File: src/rtl/mux_sel_arbiter.sv
// Two-source burst arbiter for a 2:1 data mux. Grants ownership with
// round-robin tie-breaking, locks the grant for a whole burst (ended by
// last_n), and forces a release after MAX_HOLD cycles while the other port
// is waiting. The selected beat is registered onto dout.
module mux_sel_arbiter #(
  parameter int unsigned DATA_W   = 8,
  parameter int unsigned MAX_HOLD = 16
) (
  input  logic              clk,
  input  logic              rst_n,
  input  logic              req_0,
  input  logic              last_0,
  input  logic [DATA_W-1:0] din_0,
  input  logic              req_1,
  input  logic              last_1,
  input  logic [DATA_W-1:0] din_1,
  output logic              grant_0,
  output logic              grant_1,
  output logic              sel,
  output logic [DATA_W-1:0] dout,
  output logic              dout_valid,
  output logic              dout_last
);

  localparam int unsigned HoldW = (MAX_HOLD > 1) ? $clog2(MAX_HOLD) : 1;
  localparam logic [HoldW-1:0] HoldMax = HoldW'(MAX_HOLD - 1);

  typedef enum logic [1:0] {
    StIdle,
    StGnt0,
    StGnt1
  } state_e;

  state_e              r_state, w_state_d;
  logic                r_sel, w_sel_d;
  logic                r_rr_last, w_rr_last_d;
  logic [HoldW-1:0]    r_hold_cnt, w_hold_cnt_d;
  logic [DATA_W-1:0]   r_dout, w_dout_d;
  logic                r_dout_valid, w_dout_valid_d;
  logic                r_dout_last, w_dout_last_d;
  logic                w_hold_max;
  logic                w_release;

  assign w_hold_max = (r_hold_cnt == HoldMax);

  // Next-state, grant bookkeeping and data-path capture.
  always_comb begin
    w_state_d      = r_state;
    w_sel_d        = r_sel;
    w_rr_last_d    = r_rr_last;
    w_hold_cnt_d   = r_hold_cnt;
    w_dout_d       = r_dout;
    w_dout_valid_d = 1'b0;
    w_dout_last_d  = 1'b0;
    w_release      = 1'b0;

    unique case (r_state)
      StIdle: begin
        // On a tie the port that was not served last wins.
        if (req_0 && (!req_1 || r_rr_last)) begin
          w_state_d    = StGnt0;
          w_sel_d      = 1'b0;
          w_hold_cnt_d = '0;
        end else if (req_1) begin
          w_state_d    = StGnt1;
          w_sel_d      = 1'b1;
          w_hold_cnt_d = '0;
        end
      end

      StGnt0: begin
        w_dout_d       = din_0;
        w_dout_valid_d = req_0;
        w_dout_last_d  = req_0 && last_0;
        w_release      = (req_0 && last_0) || !req_0 || (w_hold_max && req_1);
        if (w_release) begin
          w_rr_last_d = 1'b0;
          if (req_1) begin
            w_state_d    = StGnt1;
            w_sel_d      = 1'b1;
            w_hold_cnt_d = '0;
          end else begin
            w_state_d = StIdle;
          end
        end else if (!w_hold_max) begin
          // Saturate so an uncontended stream never wraps into a release.
          w_hold_cnt_d = r_hold_cnt + 1'b1;
        end
      end

      StGnt1: begin
        w_dout_d       = din_1;
        w_dout_valid_d = req_1;
        w_dout_last_d  = req_1 && last_1;
        w_release      = (req_1 && last_1) || !req_1 || (w_hold_max && req_0);
        if (w_release) begin
          w_rr_last_d = 1'b1;
          if (req_0) begin
            w_state_d    = StGnt0;
            w_sel_d      = 1'b0;
            w_hold_cnt_d = '0;
          end else begin
            w_state_d = StIdle;
          end
        end else if (!w_hold_max) begin
          w_hold_cnt_d = r_hold_cnt + 1'b1;
        end
      end

      default: begin
        w_state_d = StIdle;
      end
    endcase
  end

  // State and output registers; rr_last resets to 1 so port 0 wins the first tie.
  always_ff @(posedge clk or negedge rst_n) begin
    if (!rst_n) begin
      r_state      <= StIdle;
      r_sel        <= 1'b0;
      r_rr_last    <= 1'b1;
      r_hold_cnt   <= '0;
      r_dout       <= '0;
      r_dout_valid <= 1'b0;
      r_dout_last  <= 1'b0;
    end else begin
      r_state      <= w_state_d;
      r_sel        <= w_sel_d;
      r_rr_last    <= w_rr_last_d;
      r_hold_cnt   <= w_hold_cnt_d;
      r_dout       <= w_dout_d;
      r_dout_valid <= w_dout_valid_d;
      r_dout_last  <= w_dout_last_d;
    end
  end

  assign grant_0    = (r_state == StGnt0);
  assign grant_1    = (r_state == StGnt1);
  assign sel        = r_sel;
  assign dout       = r_dout;
  assign dout_valid = r_dout_valid;
  assign dout_last  = r_dout_last;

endmodule
File: config.mk
export PLATFORM = ihp-sg13g2
export DESIGN_NAME = mux_sel_arbiter
export DESIGN_NICKNAME = d
export VERILOG_FILES = /design/src/rtl/mux_sel_arbiter.sv
export SDC_FILE = /design/constraint.sdc
export NUM_CORES = 1
export LEC_CHECK = 0
export BUFFER_PORTS_ARGS = -buffer_cell sg13g2_buf_2
export CORE_AREA = 25 25 88 91
export CTS_BUF_LIST = sg13g2_buf_8
export CTS_CLUSTER_DIAMETER = 120
export DETAILED_ROUTE_END_ITERATION = 10
export DIE_AREA = 0 0 113 116
export PLACE_DENSITY = 0.76
export SYNTH_ARGS = -nofsm -noshare
export SYNTH_HDL_FRONTEND = slang
export SYNTH_SLANG_ARGS = --single-unit
File: constraint.sdc
create_clock -name clk -period 1.2 [get_ports clk]
set_input_delay 0 -clock clk [delete_from_list [all_inputs] [get_ports clk]]
set_output_delay 0 -clock clk [all_outputs]
set_load 0.01 [all_outputs]
==> results by group, run 1 <==
Clock tree
  – CTS Hold Bufs: 0
  – Clock Path Buffers: 2
  – Setup Buffers After CTS: 0
  – CTS tree: built
  – Clock Sinks: 18
  – Clock Tree Root: buf_8
  – Worst-Skew Late Latency: roughly 0.14 ns
  – Post-cts resize count: 0
  – H-tree Lvls: 2
  – CTS Buf Count: 5
  – Clock-pin slew on the worst setup and hold paths: around 0.030 ns

Cells and area
  – Share of layout cells above drive strength 1: 25.7%
  – Final layout net count: roughly 190
  – Most common cell after layout, fill and taps aside: buf_2
  – Area grow syn2layout: 24.5%
  – N_diodes: 0
  – Most frequent cells in the layout: 36 x buf_2, 18 x o21ai_1, 18 x dfrbpq_1, 15 x nor2_1, 12 x a21oi_1
  – Post-layout util: about three fifths

Timing
  – Tcrit/Tclk final: 90.2%
  – Final Slew Violations: 0
  – Setup_tns: 0 ns
  – Tightest Pin Transition: ~0.28 ns
  – Final hold vios: 0
  – Max-fanout violation count: 0
  – Minimum clock period after layout: ~1.1 ns
  – Final setup viols: 0
  – Headroom to the max-slew limit: 88.8%
  – Clock Skews: roughly 0.0024 ns
  – RSZ-0062 raised after global routing: false
  – Max Clock Freq: a little over 900 MHz
  – Worst Hold Margin: between 0.05 and 0.06 ns

Global route
  – Grt Metal4 use: 0%
  – Total GRT Usage: under 10%
  – Metal3 track utilization from global routing: about 6.3%
  – Gr busiest metal: Metal2
  – Total grt overflow: 0
  – Largest net degree at the start of global routing: 9
  – Antenna violations before repair: 0
  – GR Util Metal2: 11.3%
  – Global-route wire length before repair: 6050 um
  – Vias in the first global route: 972

Worst setup path
  – WP data arrival: around 1.1 ns
  – Worst path top cell family by delay: simple AND/OR/NAND/NOR gates
  – Worst path max stage delay: approximately 0.24 ns
  – RR Startpoint: r_hold_cnt[3]
  – Crit start category: register
  – Critical path required time: around 1.2 ns
  – Worst Path Buf+Inv: 0
  – WP depth: 5
  – Worst Setup End Kind: register
  – Cell-by-cell listing of the critical path: nand4_1 > or2_2 > nand3b_1 > a221oi_1 > o21ai_1
  – CP max FO: 5
  – FF-to-FF setup slack: between 0.1 and 0.15 ns
  – Setup CP Type: register to register
  – Reg2reg end: r_hold_cnt[0]
  – Worst r2r path cells: 5
  – Slowest library cell on the worst path: nand4_1

Status
  – Status: finished, final reports clean

Die
  – Initial Utilization: between 40 and 50%
  – Core area: roughly 4000 um2
  – Die Y: between 100 and 150 um
  – Number of tapcells: 0
  – Row count: 17
  – Die width: between 100 and 150 um
  – DIE AREA: approximately 13000 um2
  – IO Pins: 35

Logic synthesis
  – Seq cells post-synth: 18
  – Sequential share of the synthesized area: a little under half
  – Mapped Cells: 124
  – Netlist cell types: 22
  – Top post-synthesis cells by area: dfrbpq_1 47%, o21ai_1 8.6%, mux2_1 7.7%, nor2_1 5.7%, a21oi_1 5.7%
  – Synthesized area per cell: roughly 15 um2
  – Area leader, netlist: dfrbpq_1
  – Syn_nets: around 150
  – Ys Warns: 1
  – Syn Std Cell Area: 1890 um2
  – Top cell type's share of synthesized area: 46.6%

Power
  – Pleak: 118 nW
  – Pwr/cell area: approximately 1100 nW/um2
  – VDD IR max: about 0.02 V

Drt
  – WL Metal2: around 2200 um
  – Antenna viol nets, final: 0
  – 1st-pass router iterations: 4
  – Routed WL per cell: about 23 um
  – Metal4 wire len: ~100 um
  – Post-route DRC violation count: 0
  – Vias per cell: roughly 5.8
  – Metal3 wire len: 1630 um
  – Vias: ~1000
  – Initial DRC count: 74
  – Overall routed net length: just under 4000 um

Hold path
  – Hold crit path type: input port to register
  – Hold Crit Endpoint: dout_last
  – Hold Crit Depth: 3
  – Hold wc startpoint: last_0

Run
  – Maxcap violations: 0

Placed design
  – Routability cong.: 0.542
  – Post-DP HPWL: ~3200 um
  – Port Buffers: 34
[cell families (layout without fill, tap and decap cells)]
group | count (synthesis) | after routing | synth area share [%]
and+or+nand+nor | 45 | 45 | 19.9
buffers and inverters | 15 | 62 | 6.03
DFF | 18 | 18 | 46.6
muxes | 8 | 8 | 7.66
AOI/OAI and AO/OA | 38 | 38 | 19.8
[how the worst max path moves through the flow]
stage	start	endpoint	slack, ns
finish	r_hold_cnt[3]	r_hold_cnt[0]	0.12
global route	r_hold_cnt[3]	r_hold_cnt[0]	0.02
CTS	r_hold_cnt[3]	r_hold_cnt[0]	0.11
detailed placement	r_hold_cnt[3]	r_hold_cnt[1]	0.12
global placement	r_hold_cnt[3]	r_hold_cnt[1]	0.18
floorplan	r_hold_cnt[3]	r_rr_last	0.23
[tightest hold or removal path, stage by stage]
cell and delay, ns:
buf_2 0.07, nand3_1 0.04, o21ai_1 0.04
[synthesized netlist by cell type]
cell type,n
a21o_1,1
a21oi_1,12
a21oi_2,2
a221oi_1,2
a22oi_1,3
and2_1,1
buf_1,4
buf_2,2
buf_8,1
dfrbpq_1,18
inv_1,8
mux2_1,8
nand2_1,6
nand2b_1,9
nand3_1,4
nand3b_1,1
nand4_1,1
nor2_1,15
nor2b_1,6
o21ai_1,18
or2_1,1
or2_2,1
[registers in the layout, indices dropped and copies added (netlist names)]
name and cells:
dout 8, r_hold_cnt 4, r_state 2, dout_last 1, dout_valid 1, r_rr_last 1
sel 1
[metrics by stage]
| stage | power (W) | cells | setup WS [ns] | area, um2 |
|---|---|---|---|---|
| after floorplan | 0.00175 | 124 | 0.226 | 1890 |
| after global placement | 0.00201 | 164 | 0.176 | 2230 |
| after detailed placement | 0.00203 | 164 | 0.123 | 2230 |
| after CTS | 0.00251 | 171 | 0.114 | 2360 |
| after global routing | 0.00264 | 171 | 0.0222 | 2360 |
| final | 0.00249 | 171 | 0.118 | 2360 |
[layer usage]
layer   vias up  share of wire [%]
Metal2      441                 56
Metal5        -                  0
Metal4        0                2.6
Metal1      533                  -
Metal3       22                 41
[power by group]
group / internal [W] / switching, W
sequential: 0.00111 / 0.000110
clock: 0.000311 / 0.000159
combinational: 0.000403 / 0.000396
total: 0.00183 / 0.000665
[area by class of cell]
class	count	area [um2]
fill	215	1650
timing repair buffer	47	406
sequential	18	882
multi-input combinational	91	898
clock inverter	2	10.9
inverter	8	43.5
clock buffer	5	118
Note: power is estimated with default switching activity, not from simulation.
==> inputs of run 2 (changes only) <==
Settings changed: PLACE_DENSITY 0.76 to 0.78, SETUP_SLACK_MARGIN set to 0.15.
==> results by group, run 2 (synthesis results as in run 1) <==
Cells and area
  – Final layout net count: 207 (+7.3%)
  – Multi-input gate area: 909 um2 (+1.2%)
  – Most common cell after layout, fill and taps aside: buf_2
  – Design area: 2490 um2 (+5.5%)
  – N_diodes: 0 (unchanged)
  – Area grow syn2layout: 31.3%
  – Most frequent cells in the layout: 38 x buf_2, 22 x buf_1, 18 x o21ai_1, 15 x nor2_1, 15 x dfrbpq_1
  – Register area: 887 um2 (+0.62%)
  – Share of layout cells above drive strength 1: 28.6% (+2.9 points)
  – Fillers: 215 (unchanged)
  – Max reg flops: 8 (unchanged)

Timing
  – Tcrit/Tclk final: 85.1% (-5.1 points)
  – Minimum clock period after layout: 1.02 ns (-0.0608 ns)
  – Final setup viols: 0 (unchanged)
  – Tightest Pin Transition: 0.227 ns (-0.0541 ns)
  – Final Slew Violations: 0 (unchanged)
  – Final hold vios: 0 (unchanged)
  – RSZ-0062 raised after global routing: true
  – Max Clock Freq: 979 MHz (+6.0%)
  – Setup_tns: 0 ns (unchanged)
  – Clock Skews: 0.00121 ns (-0.00124 ns)
  – Headroom to the max-slew limit: 90.9% (+2.2 points)
  – Max-fanout violation count: 0 (unchanged)

Clock tree
  – CTS tree: built
  – Clock Sinks: 18 (unchanged)
  – Clock-pin slew on the worst setup and hold paths: 0.03 ns (about the same)
  – Clock Tree Root: buf_8
  – H-tree Lvls: 2 (unchanged)
  – Clock Path Buffers: 2 (unchanged)
  – Worst-Skew Late Latency: 0.14 ns (about the same)
  – CTS Buf Count: 5 (unchanged)

Drt
  – Post-route DRC violation count: 0 (unchanged)
  – Routed WL per cell: 24.2 um (+5.1%)
  – Overall routed net length: 4480 um (+14%)
  – Initial DRC count: 80 (+8.1%)
  – Vias per cell: 5.96 (+2.3%)
  – 1st-pass router iterations: 4 (unchanged)
  – Vias: 1102 (+11%)
  – Antenna viol nets, final: 0 (unchanged)

Run
  – Maxcap violations: 0 (unchanged)

Power
  – Pleak: 111 nW (-6.0%)
  – VDD IR max: 0.00840 V (-58%)
  – Pwr/cell area: 1030 nW/um2 (-2.0%)
  – Tot Pwr: 0.00257 W (+3.3%)

Placed design
  – Placed inst area: 2260 um2 (+1.1%)
  – Port Buffers: 34 (unchanged)
  – Routability cong.: 0.536 (-1.0%)
  – Post-DP HPWL: 3490 um (+8.1%)

Die
  – Row count: 17 (unchanged)
  – Number of tapcells: 0 (unchanged)
  – Die Y: 116 um (unchanged)
  – Core area: 4010 um2 (unchanged)
  – Initial Utilization: 47.2% (unchanged)
  – IO Pins: 35 (unchanged)
  – Die width: 113 um (unchanged)
  – DIE AREA: 13100 um2 (unchanged)

Global route
  – Antenna violations before repair: 0 (unchanged)
  – Total GRT Usage: 4.72% (+0.45 points)
  – Largest net degree at the start of global routing: 9 (unchanged)
  – Total grt overflow: 0 (unchanged)
  – Global-route wire length before repair: 6730 um (+11%)
  – Vias in the first global route: 1067 (+9.8%)

Hold path
  – Hold wc startpoint: last_0
  – Hold crit path type: input port to register

Status
  – Status: finished, final reports clean

Worst setup path
  – Crit path from: r_state[1]
  – FF-to-FF setup slack: 0.18 ns (+0.06 ns)
  – Worst Setup End Kind: register
  – WP data arrival: 1.03 ns (-0.06 ns)
  – RR Startpoint: r_state[1]
  – Crit start category: register
  – Setup CP Type: register to register
  – CP max FO: 7 (+2)
  – Critical path required time: 1.21 ns (about the same)
## run 2: cell types whose count changed in the layout (fill, tap and decap cells not counted), sizes merged
cell,delta
buf,+14
## run 2: power by group
group	switching (W)	internal [W]	total, W
Clock	0.000163	0.000311	0.000475
Combinational	0.000440	0.000447	0.000887
Sequential	0.0000994	0.00111	0.00121
Total	0.000703	0.00187	0.00257
## run 2: what timing repair did
action                     in CTS  in global routing
gates resized for setup         2                  8
setup endpoints to repair      11                 13
hold buffers                    0                  0
pin swaps                       1                  6
setup buffers                   3                  7
gates cloned                    0                  0
## run 2: area by class of cell
type / instances / share of cell area [%]
multi-input cells: 91 / 36.5
flip-flops and latches: 18 / 35.7
repair buffers: 61 / 20.9
clock buffers: 5 / 4.74
inverters: 8 / 1.75
clock inverters: 2 / 0.438
## run 2: per-stage QoR
step / instances / setup slack (ns) / hold WS (ns) / util (%)
finish: 185 / 0.178 / 0.0621 / 62.0
global route: 185 / 0.108 / 0.0653 / 62.0
CTS: 178 / 0.175 / 0.0491 / 60.1
detailed placement: 168 / 0.0619 / 0.199 / 56.2
global placement: 168 / 0.160 / 0.208 / 56.2
floorplan: 124 / 0.226 / 0.0970 / -
## run 2: worst max-delay path, stage by stage (launching register included)
cell and delay, ns:
dfrbpq_1 0.25, nor2b_2 0.15, a22oi_1 0.08, a21oi_2 0.15, buf_1 0.12, o21ai_1 0.06
a22oi_1 0.08
## run 2: final timing paths
kind / to / cells past startpoint
worst min-delay path: dout_last / 3
worst min register to register: sel / 2
worst max-delay path: r_hold_cnt[2] / 6
max in group asynchronous: dout[6] / 2
min in group asynchronous: r_hold_cnt[3] / 1
worst max register to register: r_hold_cnt[2] / 6
## run 2: layer usage
layer   wire length [um]  vias to the layer above  track usage (%)
Metal5                 0                        -                0
Metal2              2380                      497             12.1
Metal1                 -                      563                -
Metal3              1930                       42             7.25
Metal4               171                        0                0
==> inputs of run 3 (changes only) <==
Settings changed: BUFFER_PORTS_ARGS -buffer_cell sg13g2_buf_2 to not set, CTS_CLUSTER_DIAMETER 120 to not set, DONT_BUFFER_PORTS set to 1, PLACE_DENSITY 0.78 to 0.67.
==> results by group, run 3 (synthesis results as in run 1) <==
Worst setup path
  – WP data arrival: 1.01 ns (-0.02 ns)
  – Critical path required time: 1.21 ns (about the same)
  – Cell-by-cell listing of the critical path: nand4_1 > buf_2 > or2_2 > nand3b_1 > a221oi_1 > buf_2 > o21ai_1
  – Worst Setup End Kind: register
  – RR Startpoint: r_hold_cnt[0]
  – Reg2reg end: r_hold_cnt[0]
  – Worst path top cell family by delay: simple AND/OR/NAND/NOR gates
  – FF-to-FF setup slack: 0.20 ns (+0.02 ns)
  – Worst r2r path cells: 7 (+1)
  – Worst path max stage delay: 0.20 ns (-0.05 ns)
  – Setup CP Type: register to register
  – CP max FO: 5 (-2)
  – Slowest library cell on the worst path: dfrbpq_2
  – Crit start category: register
  – Worst Path Buf+Inv: 2 (+1)
  – Most frequent cell on the critical path: buf_2

Hold path
  – Hold Crit Endpoint: dout[4]
  – Hold wc startpoint: din_0[4]
  – Hold Crit Depth: 2 (-1)
  – Hold crit path type: input port to register

Cells and area
  – Fillers: 231 (+7.4%)
  – Max reg flops: 8 (unchanged)
  – Share of layout cells above drive strength 1: 17.2% (-11 points)
  – Final layout net count: 173 (-16%)
  – N_diodes: 0 (unchanged)
  – Most common cell after layout, fill and taps aside: o21ai_1
  – Most frequent cells in the layout: 18 x o21ai_1, 15 x buf_1, 14 x nor2_1, 12 x a21oi_1, 12 x dfrbpq_1
  – Area grow syn2layout: 18.2%

Clock tree
  – H-tree Lvls: 2 (unchanged)
  – Clock Tree Root: buf_8
  – CTS Buf Count: 5 (unchanged)
  – Clock Sinks: 18 (unchanged)
  – Worst-Skew Late Latency: 0.14 ns (about the same)
  – Clock-pin slew on the worst setup and hold paths: 0.02 ns (about the same)
  – CTS tree: built
  – Clock Path Buffers: 2 (unchanged)

Global route
  – Total GRT Usage: 4.27% (-0.45 points)
  – Largest net degree at the start of global routing: 19 (+10)
  – Global-route wire length before repair: 5960 um (-11%)
  – Vias in the first global route: 949 (-11%)
  – Total grt overflow: 0 (unchanged)
  – Antenna violations before repair: 0 (unchanged)

Die
  – Number of tapcells: 0 (unchanged)
  – Row count: 17 (unchanged)
  – IO Pins: 35 (unchanged)
  – Die Y: 116 um (unchanged)
  – Initial Utilization: 47.2% (unchanged)
  – Die width: 113 um (unchanged)
  – DIE AREA: 13100 um2 (unchanged)
  – Core area: 4010 um2 (unchanged)

Drt
  – Initial DRC count: 48 (-40%)
  – Routed WL per cell: 26.5 um (+9.4%)
  – Antenna viol nets, final: 0 (unchanged)
  – Overall routed net length: 4000 um (-11%)
  – Vias: 956 (-13%)
  – Post-route DRC violation count: 0 (unchanged)
  – 1st-pass router iterations: 4 (unchanged)
  – Vias per cell: 6.33 (+6.3%)

Timing
  – Clock Skews: 0.00123 ns (+0.0000149 ns)
  – RSZ-0062 raised after global routing: true
  – Final hold vios: 0 (unchanged)
  – Setup_tns: 0 ns (unchanged)
  – Final setup viols: 0 (unchanged)
  – Max Clock Freq: 999 MHz (+2.0%)
  – Minimum clock period after layout: 1.00 ns (-0.0203 ns)
  – Headroom to the max-slew limit: 91.2% (+0.27 points)
  – Tightest Pin Transition: 0.220 ns (-0.00684 ns)
  – Worst Hold Margin: 0.0224 ns (-0.0397 ns)
  – Max-fanout violation count: 0 (unchanged)
  – Final Slew Violations: 0 (unchanged)
  – Tcrit/Tclk final: 83.4% (-1.7 points)

Status
  – Status: finished, final reports clean

Placed design
  – Port Buffers: 0 (-100%)
  – Routability cong.: 0.532 (-0.75%)
  – Post-DP HPWL: 2980 um (-14%)

Power
  – Pleak: 124 nW (+12%)
  – VDD IR max: 0.00655 V (-22%)
  – Pwr/cell area: 1100 nW/um2 (+5.9%)

Run
  – Maxcap violations: 0 (unchanged)
-- run 3: worst reg2reg max path, delay by kind of cell, from the launching register on --
family,cells,stage delay (ns)
and+or+nand+nor,3,0.29
buffers and inverters,2,0.22
DFF,1,0.20
AOI/OAI and AO/OA,2,0.16
-- run 3: worst max-delay path by stage --
stage,from,to,slack (ns),cells after the start
6_report,r_hold_cnt[0],r_hold_cnt[0],0.20,7
5_1_grt,r_hold_cnt[0],r_hold_cnt[0],0.11,7
4_1_cts,r_state[0],r_hold_cnt[0],0.15,6
3_5_place_dp,r_hold_cnt[3],r_rr_last,0.07,5
3_3_place_gp,r_hold_cnt[3],r_hold_cnt[1],0.15,5
2_1_floorplan,r_hold_cnt[3],r_rr_last,0.23,5
-- run 3: layer usage --
| metal | vias to the layer above | track usage, % | wire length [um] |
|---|---|---|---|
| Metal4 | 0 | 0 | 149 |
| Metal5 | - | 0 | 0 |
| Metal1 | 492 | - | - |
| Metal3 | 29 | 7.05 | 1940 |
| Metal2 | 435 | 10.3 | 1910 |
-- run 3: area by class of cell --
cell class / count / area, um2 / area share, %
Multi-Input combinational cell: 91 / 911 / 40.7
Sequential cell: 18 / 893 / 39.9
Timing Repair Buffer: 27 / 261 / 11.7
Clock buffer: 5 / 118 / 5.27
Inverter: 8 / 45.4 / 2.03
Clock inverter: 2 / 10.9 / 0.486
-- run 3: stage by stage --
step / util (%) / power (W) / cell area [um2] / setup WS [ns] / cells
2_1_floorplan: - / 0.00175 / 1890 / 0.226 / 124
3_3_place_gp: 47.5 / 0.00185 / 1900 / 0.154 / 128
3_5_place_dp: 47.5 / 0.00188 / 1900 / 0.0666 / 128
4_1_cts: 52.9 / 0.00239 / 2120 / 0.151 / 142
5_1_grt: 55.8 / 0.00260 / 2240 / 0.115 / 151
6_report: 55.8 / 0.00245 / 2240 / 0.199 / 151
-- run 3: repair_timing --
item / in CTS / in global routing
endpoints found under the setup margin: 6 / 22
pin swaps: 2 / 2
hold buffers: 4 / 0
resized for setup: 0 / 17
hold endpoints to repair: 20 / 0
setup buffers: 3 / 7
-- run 3: power by group --
part / switching [W] / internal [W] / total, W
sequential: 0.000167 / 0.00112 / 0.00129
combinational: 0.000330 / 0.000355 / 0.000685
clock: 0.000168 / 0.000311 / 0.000480
total: 0.000665 / 0.00179 / 0.00245
